==> src/rtl/board_state_link.sv <==
// Board end of the emulator state link: streams outputs_state to the host over UART and
// applies inputs_state frames received from it. Define STATE_LINK_CHECKSUM_EN for XOR-checked frames.
module board_state_link #(
  parameter int BAUD_DIV          = 289,
  parameter int INPUTS_STATE_LEN  = 14,
  parameter int OUTPUTS_STATE_LEN = 52,
  parameter int RX_TIMEOUT_BITS   = 16
) (
  input  logic                         CLK,
  input  logic                         RST,
  input  logic [OUTPUTS_STATE_LEN-1:0] outputs_state,
  input  logic                         send_req,
  input  logic                         uart_rx,
  output logic                         uart_tx,
  output logic [INPUTS_STATE_LEN-1:0]  inputs_state,
  output logic                         tx_busy,
  output logic                         rx_valid,
  output logic                         rx_err
);

  localparam int CNT_W      = $clog2(BAUD_DIV);
  localparam int RX_TIMEOUT = RX_TIMEOUT_BITS * BAUD_DIV;
  localparam int TO_W       = $clog2(RX_TIMEOUT);

  localparam logic [CNT_W-1:0] BIT_LAST  = CNT_W'(BAUD_DIV - 1);
  // Start bit is checked two cycles early to absorb the synchronizer and edge-detect latency.
  localparam logic [CNT_W-1:0] START_MID = CNT_W'(BAUD_DIV / 2 - 2);
  localparam logic [TO_W-1:0]  TO_LAST   = TO_W'(RX_TIMEOUT - 1);

`ifdef STATE_LINK_CHECKSUM_EN
  localparam logic [3:0] TX_LAST = 4'd8;
`else
  localparam logic [3:0] TX_LAST = 4'd7;
`endif

  // ---------------------------------------------------------------- TX
  typedef enum logic [1:0] {TX_IDLE, TX_START, TX_DATA, TX_STOP} tx_state_e;

  tx_state_e                    tx_state_q;
  logic [OUTPUTS_STATE_LEN-1:0] snap_q;
  logic                         snap_valid_q;
  logic                         req_pend_q;
  logic                         tx_q;
  logic                         tx_busy_q;
  logic [CNT_W-1:0]             tx_cnt_q;
  logic [2:0]                   tx_bit_q;
  logic [3:0]                   tx_byte_q;
  logic [7:0]                   tx_shift_q;
  logic [55:0]                  snap_ext;
  logic [7:0]                   tx_bytes [16];
`ifdef STATE_LINK_CHECKSUM_EN
  logic [7:0]                   tx_chk;
`endif

  assign snap_ext = 56'(snap_q);

  always_comb begin
    // NOTE: every entry gets a default first so no path can leave a latch behind.
    for (int i = 0; i < 16; i++) tx_bytes[i] = 8'h00;
    tx_bytes[0] = 8'hA5;
    for (int i = 0; i < 7; i++) tx_bytes[i + 1] = snap_ext[8*i +: 8];
`ifdef STATE_LINK_CHECKSUM_EN
    tx_chk = 8'h00;
    for (int i = 0; i < 7; i++) tx_chk = tx_chk ^ snap_ext[8*i +: 8];
    tx_bytes[8] = tx_chk;
`endif
  end

  // NOTE: state registers use non-blocking assignments so every flop samples pre-edge values.
  always_ff @(posedge CLK or posedge RST) begin
    if (RST) begin
      tx_state_q   <= TX_IDLE;
      snap_q       <= '0;
      snap_valid_q <= 1'b0;
      req_pend_q   <= 1'b0;
      tx_q         <= 1'b1;
      tx_busy_q    <= 1'b0;
      tx_cnt_q     <= '0;
      tx_bit_q     <= '0;
      tx_byte_q    <= '0;
      tx_shift_q   <= '0;
    end else begin
      if (send_req && tx_state_q != TX_IDLE) req_pend_q <= 1'b1;
      case (tx_state_q)
        TX_IDLE: begin
          if (!snap_valid_q || outputs_state != snap_q || req_pend_q || send_req) begin
            snap_q       <= outputs_state;
            snap_valid_q <= 1'b1;
            req_pend_q   <= 1'b0;
            tx_shift_q   <= 8'hA5;
            tx_byte_q    <= '0;
            tx_cnt_q     <= '0;
            tx_q         <= 1'b0;
            tx_busy_q    <= 1'b1;
            tx_state_q   <= TX_START;
          end
        end
        TX_START: begin
          if (tx_cnt_q == BIT_LAST) begin
            tx_cnt_q   <= '0;
            tx_bit_q   <= '0;
            tx_q       <= tx_shift_q[0];
            tx_state_q <= TX_DATA;
          end else begin
            tx_cnt_q <= tx_cnt_q + 1'b1;
          end
        end
        TX_DATA: begin
          if (tx_cnt_q == BIT_LAST) begin
            tx_cnt_q <= '0;
            if (tx_bit_q == 3'd7) begin
              tx_q       <= 1'b1;
              tx_state_q <= TX_STOP;
            end else begin
              tx_bit_q   <= tx_bit_q + 1'b1;
              tx_shift_q <= {1'b0, tx_shift_q[7:1]};
              tx_q       <= tx_shift_q[1];
            end
          end else begin
            tx_cnt_q <= tx_cnt_q + 1'b1;
          end
        end
        TX_STOP: begin
          if (tx_cnt_q == BIT_LAST) begin
            tx_cnt_q <= '0;
            if (tx_byte_q == TX_LAST) begin
              tx_busy_q  <= 1'b0;
              tx_state_q <= TX_IDLE;
            end else begin
              tx_byte_q  <= tx_byte_q + 4'd1;
              tx_shift_q <= tx_bytes[tx_byte_q + 4'd1];
              tx_q       <= 1'b0;
              tx_state_q <= TX_START;
            end
          end else begin
            tx_cnt_q <= tx_cnt_q + 1'b1;
          end
        end
        default: tx_state_q <= TX_IDLE;
      endcase
    end
  end

  // ---------------------------------------------------------------- RX byte receiver
  typedef enum logic [1:0] {RB_IDLE, RB_START, RB_DATA, RB_STOP} rb_state_e;
  typedef enum logic [1:0] {RF_HUNT, RF_D0, RF_D1, RF_CHK} rf_state_e;

  logic             rx_meta_q;
  logic             rx_sync_q;
  logic             rx_prev_q;
  rb_state_e        rb_state_q;
  logic [CNT_W-1:0] rb_cnt_q;
  logic [2:0]       rb_bit_q;
  logic [7:0]       rb_shift_q;
  logic             byte_done;

  always_ff @(posedge CLK or posedge RST) begin
    if (RST) begin
      rx_meta_q <= 1'b1;
      rx_sync_q <= 1'b1;
      rx_prev_q <= 1'b1;
    end else begin
      rx_meta_q <= uart_rx;
      rx_sync_q <= rx_meta_q;
      rx_prev_q <= rx_sync_q;
    end
  end

  // Falling-edge start detection keeps a held-low line after a framing error from re-triggering.
  always_ff @(posedge CLK or posedge RST) begin
    if (RST) begin
      rb_state_q <= RB_IDLE;
      rb_cnt_q   <= '0;
      rb_bit_q   <= '0;
      rb_shift_q <= '0;
    end else begin
      case (rb_state_q)
        RB_IDLE: begin
          if (rx_prev_q && !rx_sync_q) begin
            rb_cnt_q   <= '0;
            rb_state_q <= RB_START;
          end
        end
        RB_START: begin
          if (rb_cnt_q == START_MID) begin
            rb_cnt_q   <= '0;
            rb_bit_q   <= '0;
            rb_state_q <= rx_sync_q ? RB_IDLE : RB_DATA;
          end else begin
            rb_cnt_q <= rb_cnt_q + 1'b1;
          end
        end
        RB_DATA: begin
          if (rb_cnt_q == BIT_LAST) begin
            rb_cnt_q   <= '0;
            rb_shift_q <= {rx_sync_q, rb_shift_q[7:1]};
            rb_bit_q   <= rb_bit_q + 1'b1;
            if (rb_bit_q == 3'd7) rb_state_q <= RB_STOP;
          end else begin
            rb_cnt_q <= rb_cnt_q + 1'b1;
          end
        end
        RB_STOP: begin
          if (rb_cnt_q == BIT_LAST) begin
            rb_cnt_q   <= '0;
            rb_state_q <= RB_IDLE;
          end else begin
            rb_cnt_q <= rb_cnt_q + 1'b1;
          end
        end
        default: rb_state_q <= RB_IDLE;
      endcase
    end
  end

  assign byte_done = (rb_state_q == RB_STOP) && (rb_cnt_q == BIT_LAST);

  // ---------------------------------------------------------------- RX frame FSM
  rf_state_e                   rf_state_q;
  logic [7:0]                  d0_q;
`ifdef STATE_LINK_CHECKSUM_EN
  logic [7:0]                  d1_q;
`endif
  logic [TO_W-1:0]             to_cnt_q;
  logic [INPUTS_STATE_LEN-1:0] inputs_state_q;
  logic                        rx_valid_q;
  logic                        rx_err_q;

  always_ff @(posedge CLK or posedge RST) begin
    if (RST) begin
      rf_state_q     <= RF_HUNT;
      d0_q           <= '0;
`ifdef STATE_LINK_CHECKSUM_EN
      d1_q           <= '0;
`endif
      to_cnt_q       <= '0;
      inputs_state_q <= '0;
      rx_valid_q     <= 1'b0;
      rx_err_q       <= 1'b0;
    end else begin
      rx_valid_q <= 1'b0;
      rx_err_q   <= 1'b0;
      if (byte_done) begin
        to_cnt_q <= '0;
        if (!rx_sync_q) begin
          rx_err_q   <= 1'b1;
          rf_state_q <= RF_HUNT;
        end else begin
          case (rf_state_q)
            RF_HUNT: if (rb_shift_q == 8'h5A) rf_state_q <= RF_D0;
            RF_D0: begin
              d0_q       <= rb_shift_q;
              rf_state_q <= RF_D1;
            end
`ifdef STATE_LINK_CHECKSUM_EN
            RF_D1: begin
              d1_q       <= rb_shift_q;
              rf_state_q <= RF_CHK;
            end
            RF_CHK: begin
              if (rb_shift_q == (d0_q ^ d1_q)) begin
                inputs_state_q <= INPUTS_STATE_LEN'({d1_q, d0_q});
                rx_valid_q     <= 1'b1;
              end else begin
                rx_err_q <= 1'b1;
              end
              rf_state_q <= RF_HUNT;
            end
`else
            RF_D1: begin
              inputs_state_q <= INPUTS_STATE_LEN'({rb_shift_q, d0_q});
              rx_valid_q     <= 1'b1;
              rf_state_q     <= RF_HUNT;
            end
`endif
            default: rf_state_q <= RF_HUNT;
          endcase
        end
      end else if (rf_state_q != RF_HUNT && rb_state_q == RB_IDLE) begin
        if (to_cnt_q == TO_LAST) begin
          to_cnt_q   <= '0;
          rx_err_q   <= 1'b1;
          rf_state_q <= RF_HUNT;
        end else begin
          to_cnt_q <= to_cnt_q + 1'b1;
        end
      end else begin
        to_cnt_q <= '0;
      end
    end
  end

  assign uart_tx      = tx_q;
  assign tx_busy      = tx_busy_q;
  assign inputs_state = inputs_state_q;
  assign rx_valid     = rx_valid_q;
  assign rx_err       = rx_err_q;

endmodule
==> config.mk <==
export PLATFORM = asap7
export DESIGN_NAME = board_state_link
export DESIGN_NICKNAME = d
export VERILOG_FILES = /design/src/rtl/board_state_link.sv
export SDC_FILE = /design/constraint.sdc
export NUM_CORES = 1
export LEC_CHECK = 0
export ABC_AREA = 1
export BUFFER_PORTS_ARGS = -buffer_cell BUFx2_ASAP7_75t_R
export CAP_MARGIN = 20
export CORE_MARGIN = 1.2
export CORE_UTILIZATION = 50
export CORNER = WC
export DETAILED_ROUTE_END_ITERATION = 8
export HOLD_SLACK_MARGIN = 8.0
export PLACE_DENSITY = 0.73
export SYNTH_ARGS = -nofsm -noshare
export SYNTH_HDL_FRONTEND = slang
export SYNTH_SLANG_ARGS = --single-unit
export TNS_END_PERCENT = 20
==> constraint.sdc <==
# times in ps, capacitances in fF
create_clock -name CLK -period 1182 [get_ports CLK]
set_input_delay 0 -clock CLK [delete_from_list [all_inputs] [get_ports CLK]]
set_output_delay 0 -clock CLK [all_outputs]
set_load 3 [all_outputs]
==> impl_metrics.ini, run 1 <==
[clock_network]
cts_tree = built
h-tree-depth = 4
clock-sinks = 146
clock_latency_ps = 128
cts_buffer_depth = 2
cts_buffers = 17
cts_root_buf = BUFx4
path_clk_slew_ps = 27

[place]
placed_cells = 1278
dp_hpwl_um = 1824
routabilityCongestion = 0.5651
io_buffers = 73

[global_routing]
grt_usage_pct = 9.720
grt_pass1_vias = 9108
grt_start_max_net_pins = 79
grt_pass1_wl_um = 4430
gr-total-overflow = 0

[detailed_routing]
firstDrtPassIters = 4
antenna_left = 0
routed_wl_um = 2704
vias = 9756
route.detailed.drc = 0
drt-initial-drc-count = 205
viasPerCell = 6.381
post_drt_wl_per_cell_um = 1.768

[layout]
nNetsFinal = 1454
final_cell_mix = BUFx2 (294), NAND2x1 (162), DFFASRHQNx1 (146), TIEHIx1 (146), INVx1 (133)
diodes = 0
stdcell_count = 1529
fill_cells = 1278
area_growth_pct = 26.52
drive_above_1_share_pct = 33.59
utilization_pct = 64.83
mostFrequentLayoutCell = BUFx2

[floorplanning]
die_w_um = 18.64
fp.coreArea_um2 = 257.2
row_count = 59
start_util_pct = 51.24
die_y_um = 18.64
io_pins = 74
die_area_um2 = 347.3

[synthesis]
synth_area_leaders = DFFASRHQNx1 (42%), NAND2x1 (11%), NOR2x1 (7.6%)
syn_area_um2 = 131.8
postSynthCellCount = 966
avgSynthCellArea_um2 = 0.1364
synth_seq_cells = 146
yosys_most_used_dff = DFFASRHQNx1
ys_types = 35
yosys_warnings = 1
seq_area_frac_synth_pct = 41.99
yosysTopAreaCell = DFFASRHQNx1
async_reset_ff_share_pct = 100.0
synth_top_cell_area_share_pct = 41.99

[critical_path]
worstSetupEndpointType = flop
cp-start-kind = flop
required_ps = 1274
cp_max_fo = 38
cp.arrival_ps = 874
worst-setup-path-type = reg -> reg
reg2reg_depth = 12

[pwr]
power.density_nw_per_um2 = 1547
p_leak_nw = 1675
ir_worst_vdd_v = 0.001115

[min_path]
holdCritPathClass = in -> async

[timing]
setup_viol = 0
fmax_ghz = 1.279
min_period_ps = 781.9
hold_ws_ps = 10.84
hold_viol_final = 0
slew_headroom_pct = 13.73
post-route-period-util_pct = 66.15
slew_viol_final = 0
worst_pin_slew_ps = 276.1
finalSetupTns_ps = 0
rsz0062_at_grt = false
finalClockSkew_ps = 10.55

[run_status]
outcome = finished clean

[run]
maxCapViolations = 0
path summary, 6_finish.rpt:
path	start	to	slack [ps]
worst min-delay path	RST	to_cnt_q[11]	11
worst max register to register	snap_q[35]	snap_q[23]	400
max in group asynchronous	RST	rx_meta_q	1029
worst max-delay path	snap_q[35]	snap_q[23]	400
min in group CLK	outputs_state[48]	snap_q[48]	13
worst min register to register	rx_meta_q	rx_sync_q	67
layout make-up:
class	count	area (µm²)	share of cell area, %
multi-input combinational	648	66.60	39.94
clock inverter	15	3.397	2.037
timing repair buffer	296	21.75	13.05
tap	118	3.441	2.063
clock buffer	17	3.368	2.020
tie	146	6.386	3.830
inverter	143	6.459	3.873
sequential	146	55.35	33.19
synth_stat cells, types with 11 or more instances:
master       instances
XOR2x2              20
NAND2x1            162
AND2x2              32
AND3x1              28
AOI21x1             19
INVx1              134
NOR2x1             114
OAI21x1             72
AO21x1              44
AOI22x1             13
XNOR2x2             15
DFFASRHQNx1        146
OA21x2              59
NAND3x1             15
OR3x1               11
report_power, final:
part,switching (mW),total (mW),internal (mW),leakage (nW)
clock,0.0590,0.115,0.0561,109
sequential,0.00630,0.0885,0.0819,316
combinational,0.0268,0.0543,0.0262,1250
total,0.0921,0.258,0.164,1670
through the flow:
step / instance area, µm² / worst slack [ps] / total power [mW]
floorplan: 138.1 / 286.6 / 0.1266
global placement: 143.9 / 455.8 / 0.1338
detailed placement: 143.9 / 453.8 / 0.1344
CTS: 166.8 / 419.8 / 0.2583
global route: 166.8 / 378.2 / 0.2662
finish: 166.8 / 400.1 / 0.2580
worst max-delay path, stage by stage, from the launching register on:
cell,delay [ps]
DFFASRHQNx1,130
NAND2x1,38
OAI21x1,31
NOR2x1,24
NAND2x1,17
NOR2x1,18
NAND2x1,17
NOR2x1,27
NAND2x2,27
NAND2x2,126
BUFx2,164
OA21x2,73
BUFx2,29
cells by family after synthesis:
group                  synth area share (%)
AND/OR/NAND/NOR                       26.83
AO/OA/AOI/OAI                         19.45
buffers and inverters                 7.445
flip-flops                            41.99
XOR/XNOR                              4.259
other                               0.03319
registers in the layout, summed over array words and instances, names as in the netlist, 3 cells and up:
| signal | flops |
|---|---|
| d0_q | 8 |
| tx_shift_q | 8 |
| rb_cnt_q | 9 |
| tx_cnt_q | 9 |
| rb_bit_q | 3 |
| tx_bit_q | 3 |
| tx_byte_q | 4 |
| inputs_state | 14 |
| to_cnt_q | 13 |
| snap_q | 52 |
| rb_shift_q | 8 |
what timing repair did:
| action | CTS | global route |
|---|---|---|
| setup buffers | 0 | 0 |
| hold buffers | 219 | 0 |
| endpoints found under the setup margin | 0 | 0 |
| hold endpoints to repair | 122 | 0 |
per-layer routing:
metal | up-vias | track usage, % | wire [µm]
M1 | 3813 | - | -
M2 | 5350 | 23.18 | 1030
M3 | 537 | 20.03 | 1385
M4 | 56 | 2.082 | 222
M5 | 0 | 2.201 | 64
M6 | 0 | 0 | 0
M7 | - | 0 | 0
Power figures use the tool's default switching activity.
==> run 2, diff against run 1 <==
Settings changed: ABC_AREA 1 to 0.
Clock period 1182 ps to 780 ps, I/O delays scaled along.
==> run 2 against run 1 <==
Compared with the run above: worst setup slack worse by 270 ps; maximum frequency is 20% higher; area after synthesis down 11%; register-to-register slack lost 270 ps; sequential power rose by 53%; sequential cell count stayed put; sequential share of layout area grew 3.1 points; non-clock buffer count rose by 9; combinational power increased by 27%; routed wire length is 5.5% lower; synthesized cell count is 18% lower; largest power group unchanged; highest routed layer unchanged.
==> impl_metrics.ini, run 2 <==
[run_status]
outcome = finished clean

[detailed_routing]
viasPerCell = 6.721
post_drt_wl_per_cell_um = 1.891
route.detailed.drc = 0
routed_wl_um = 2556
vias = 9087
antenna_left = 0
drt-initial-drc-count = 253
firstDrtPassIters = 4

[place]
dp_hpwl_um = 1674
place_area_um2 = 130.2
routabilityCongestion = 0.5665
placed_cells = 1096
io_buffers = 73
place_ws_ps = 175.2

[clock_network]
cts_buffer_depth = 2
cts_root_buf = BUFx4
cts_buffers = 17
h-tree-depth = 4
clock-sinks = 146
path_clk_slew_ps = 23
cts_tree = built
clock_latency_ps = 126

[floorplanning]
start_util_pct = 50.91
die_y_um = 17.74
io_pins = 74
row_count = 56
fp.coreArea_um2 = 231.1
die_w_um = 17.74
die_area_um2 = 314.6

[timing]
worst_pin_slew_ps = 219.5
fmax_ghz = 1.541
finalClockSkew_ps = 9.622
setup_ws_ps = 131.1
slew_headroom_pct = 31.42
finalSetupTns_ps = 0
min_period_ps = 648.9
hold_ws_ps = 14.78
post-route-period-util_pct = 83.19
slew_viol_final = 0
rsz0062_at_grt = false
hold_viol_final = 0
setup_viol = 0

[global_routing]
grt_pass1_vias = 8382
grt_usage_pct = 9.950
grt_pass1_wl_um = 4154
grt_start_max_net_pins = 91
gr-total-overflow = 0

[layout]
diodes = 0
utilization_pct = 65.98
area_growth_pct = 29.60
final_cell_mix = BUFx2 (304), DFFASRHQNx1 (146), TIEHIx1 (146), NAND2x1 (124), OA21x2 (104)
drive_above_1_share_pct = 43.87
largest_register_ffs = 52
nNetsFinal = 1283
largest_register = snap_q
stdcell_count = 1352
mostFrequentLayoutCell = BUFx2
final_area_um2 = 152.4

[synthesis]
async_reset_ff_share_pct = 100.0
yosys_warnings = 1
postSynthCellCount = 794
synth_most_common_cell = DFFASRHQNx1
ys_types = 42
yosysTopAreaCell = DFFASRHQNx1
yosys_most_used_dff = DFFASRHQNx1
synth_seq_cells = 146
syn_area_um2 = 117.6
synth_area_leaders = DFFASRHQNx1 (47%), NAND2x1 (9.2%), OA21x2 (9.0%)
synth_common_cells = DFFASRHQNx1 (146), NAND2x1 (124), OA21x2 (104)
synth_top_cell_area_share_pct = 47.05
seq_area_frac_synth_pct = 47.05
avgSynthCellArea_um2 = 0.1481

[critical_path]
slowest_stage = DFFASRHQNx1
required_ps = 871
worst-setup-path-type = reg -> reg
worst-r2r-setup-slack_ps = 131
reg2reg_depth = 8
cp_max_fo = 51
cp-start-kind = flop
max_stage_delay_ps = 108
worstSetupEndpointType = flop
crit_top_cell = AND5x1
crit_start = snap_q[26]
timing.rr.end = snap_q[13]
cp.arrival_ps = 740
reg2reg_from = snap_q[26]
path_cells = OA22x2 -> AND4x1 -> AND5x1 -> AND5x1 -> AO21x2 -> BUFx6f -> OA21x2 -> BUFx2
cp-endpoint = snap_q[13]

[min_path]
holdCritPathClass = in -> async

[pwr]
ir_worst_vdd_v = 0.001146
p_leak_nw = 1587
power.density_nw_per_um2 = 2463
power.total_uw = 375.5

[run]
maxCapViolations = 0
==> run 2: cell type report <==
type,count,area (µm²)
Sequential cell,146,55.35
Inverter,73,3.281
Tap cell,112,3.266
Timing Repair Buffer,305,22.42
Fill cell,1136,78.62
Tie cell,146,6.386
Multi-Input combinational cell,538,55.93
Clock buffer,25,4.709
Clock inverter,7,1.108
==> run 2: cells by family after synthesis <==
| kind of cell | after synthesis | share of synthesized area, % |
|---|---|---|
| other | 1 | 0.03718 |
| buffers and inverters | 109 | 5.379 |
| flip-flops | 146 | 47.05 |
| XOR/XNOR | 32 | 4.388 |
| AO/OA/AOI/OAI | 233 | 22.00 |
| AND/OR/NAND/NOR | 273 | 21.15 |
==> run 2: worst min-delay path by stage <==
stage | depth (start not counted) | slack [ps] | to
2_1_floorplan | 0 | -19 | rx_meta_q
3_3_place_gp | 1 | 7 | rx_meta_q
3_5_place_dp | 1 | 7 | rx_meta_q
4_1_cts | 7 | 12 | rx_meta_q
5_1_grt | 6 | 9 | snap_q[43]
6_report | 7 | 15 | uart_tx
==> run 2: layer usage <==
layer  routed length, µm  part of all wire (%)  vias to the layer above  global-route usage (%)
M4                   257                    10                       62                   2.188
M5                    70                   2.7                        0                   2.683
M2                   957                    37                     5038                   23.99
M7                     0                     0                        -                       0
M3                  1271                    50                      549                   19.87
M1                     -                     -                     3438                       -
M6                     0                     0                        0                       0
==> run 2: what timing repair did <==
item	4_1_cts	5_1_grt
hold endpoints to repair	148	0
setup buffers	0	0
hold buffers	224	0
==> run 2: power breakdown <==
group	internal [mW]	switching, mW	total, mW
clock	0.101	0.0700	0.171
sequential	0.125	0.00946	0.135
combinational	0.0371	0.0309	0.0692
==> run 2: worst max-delay path, delay by kind of cell (launching register included) <==
| family | cells | cell delay (ps) |
|---|---|---|
| simple gates | 3 | 180 |
| buf+inv | 2 | 108 |
| compound gates | 3 | 193 |
| flops | 1 | 108 |
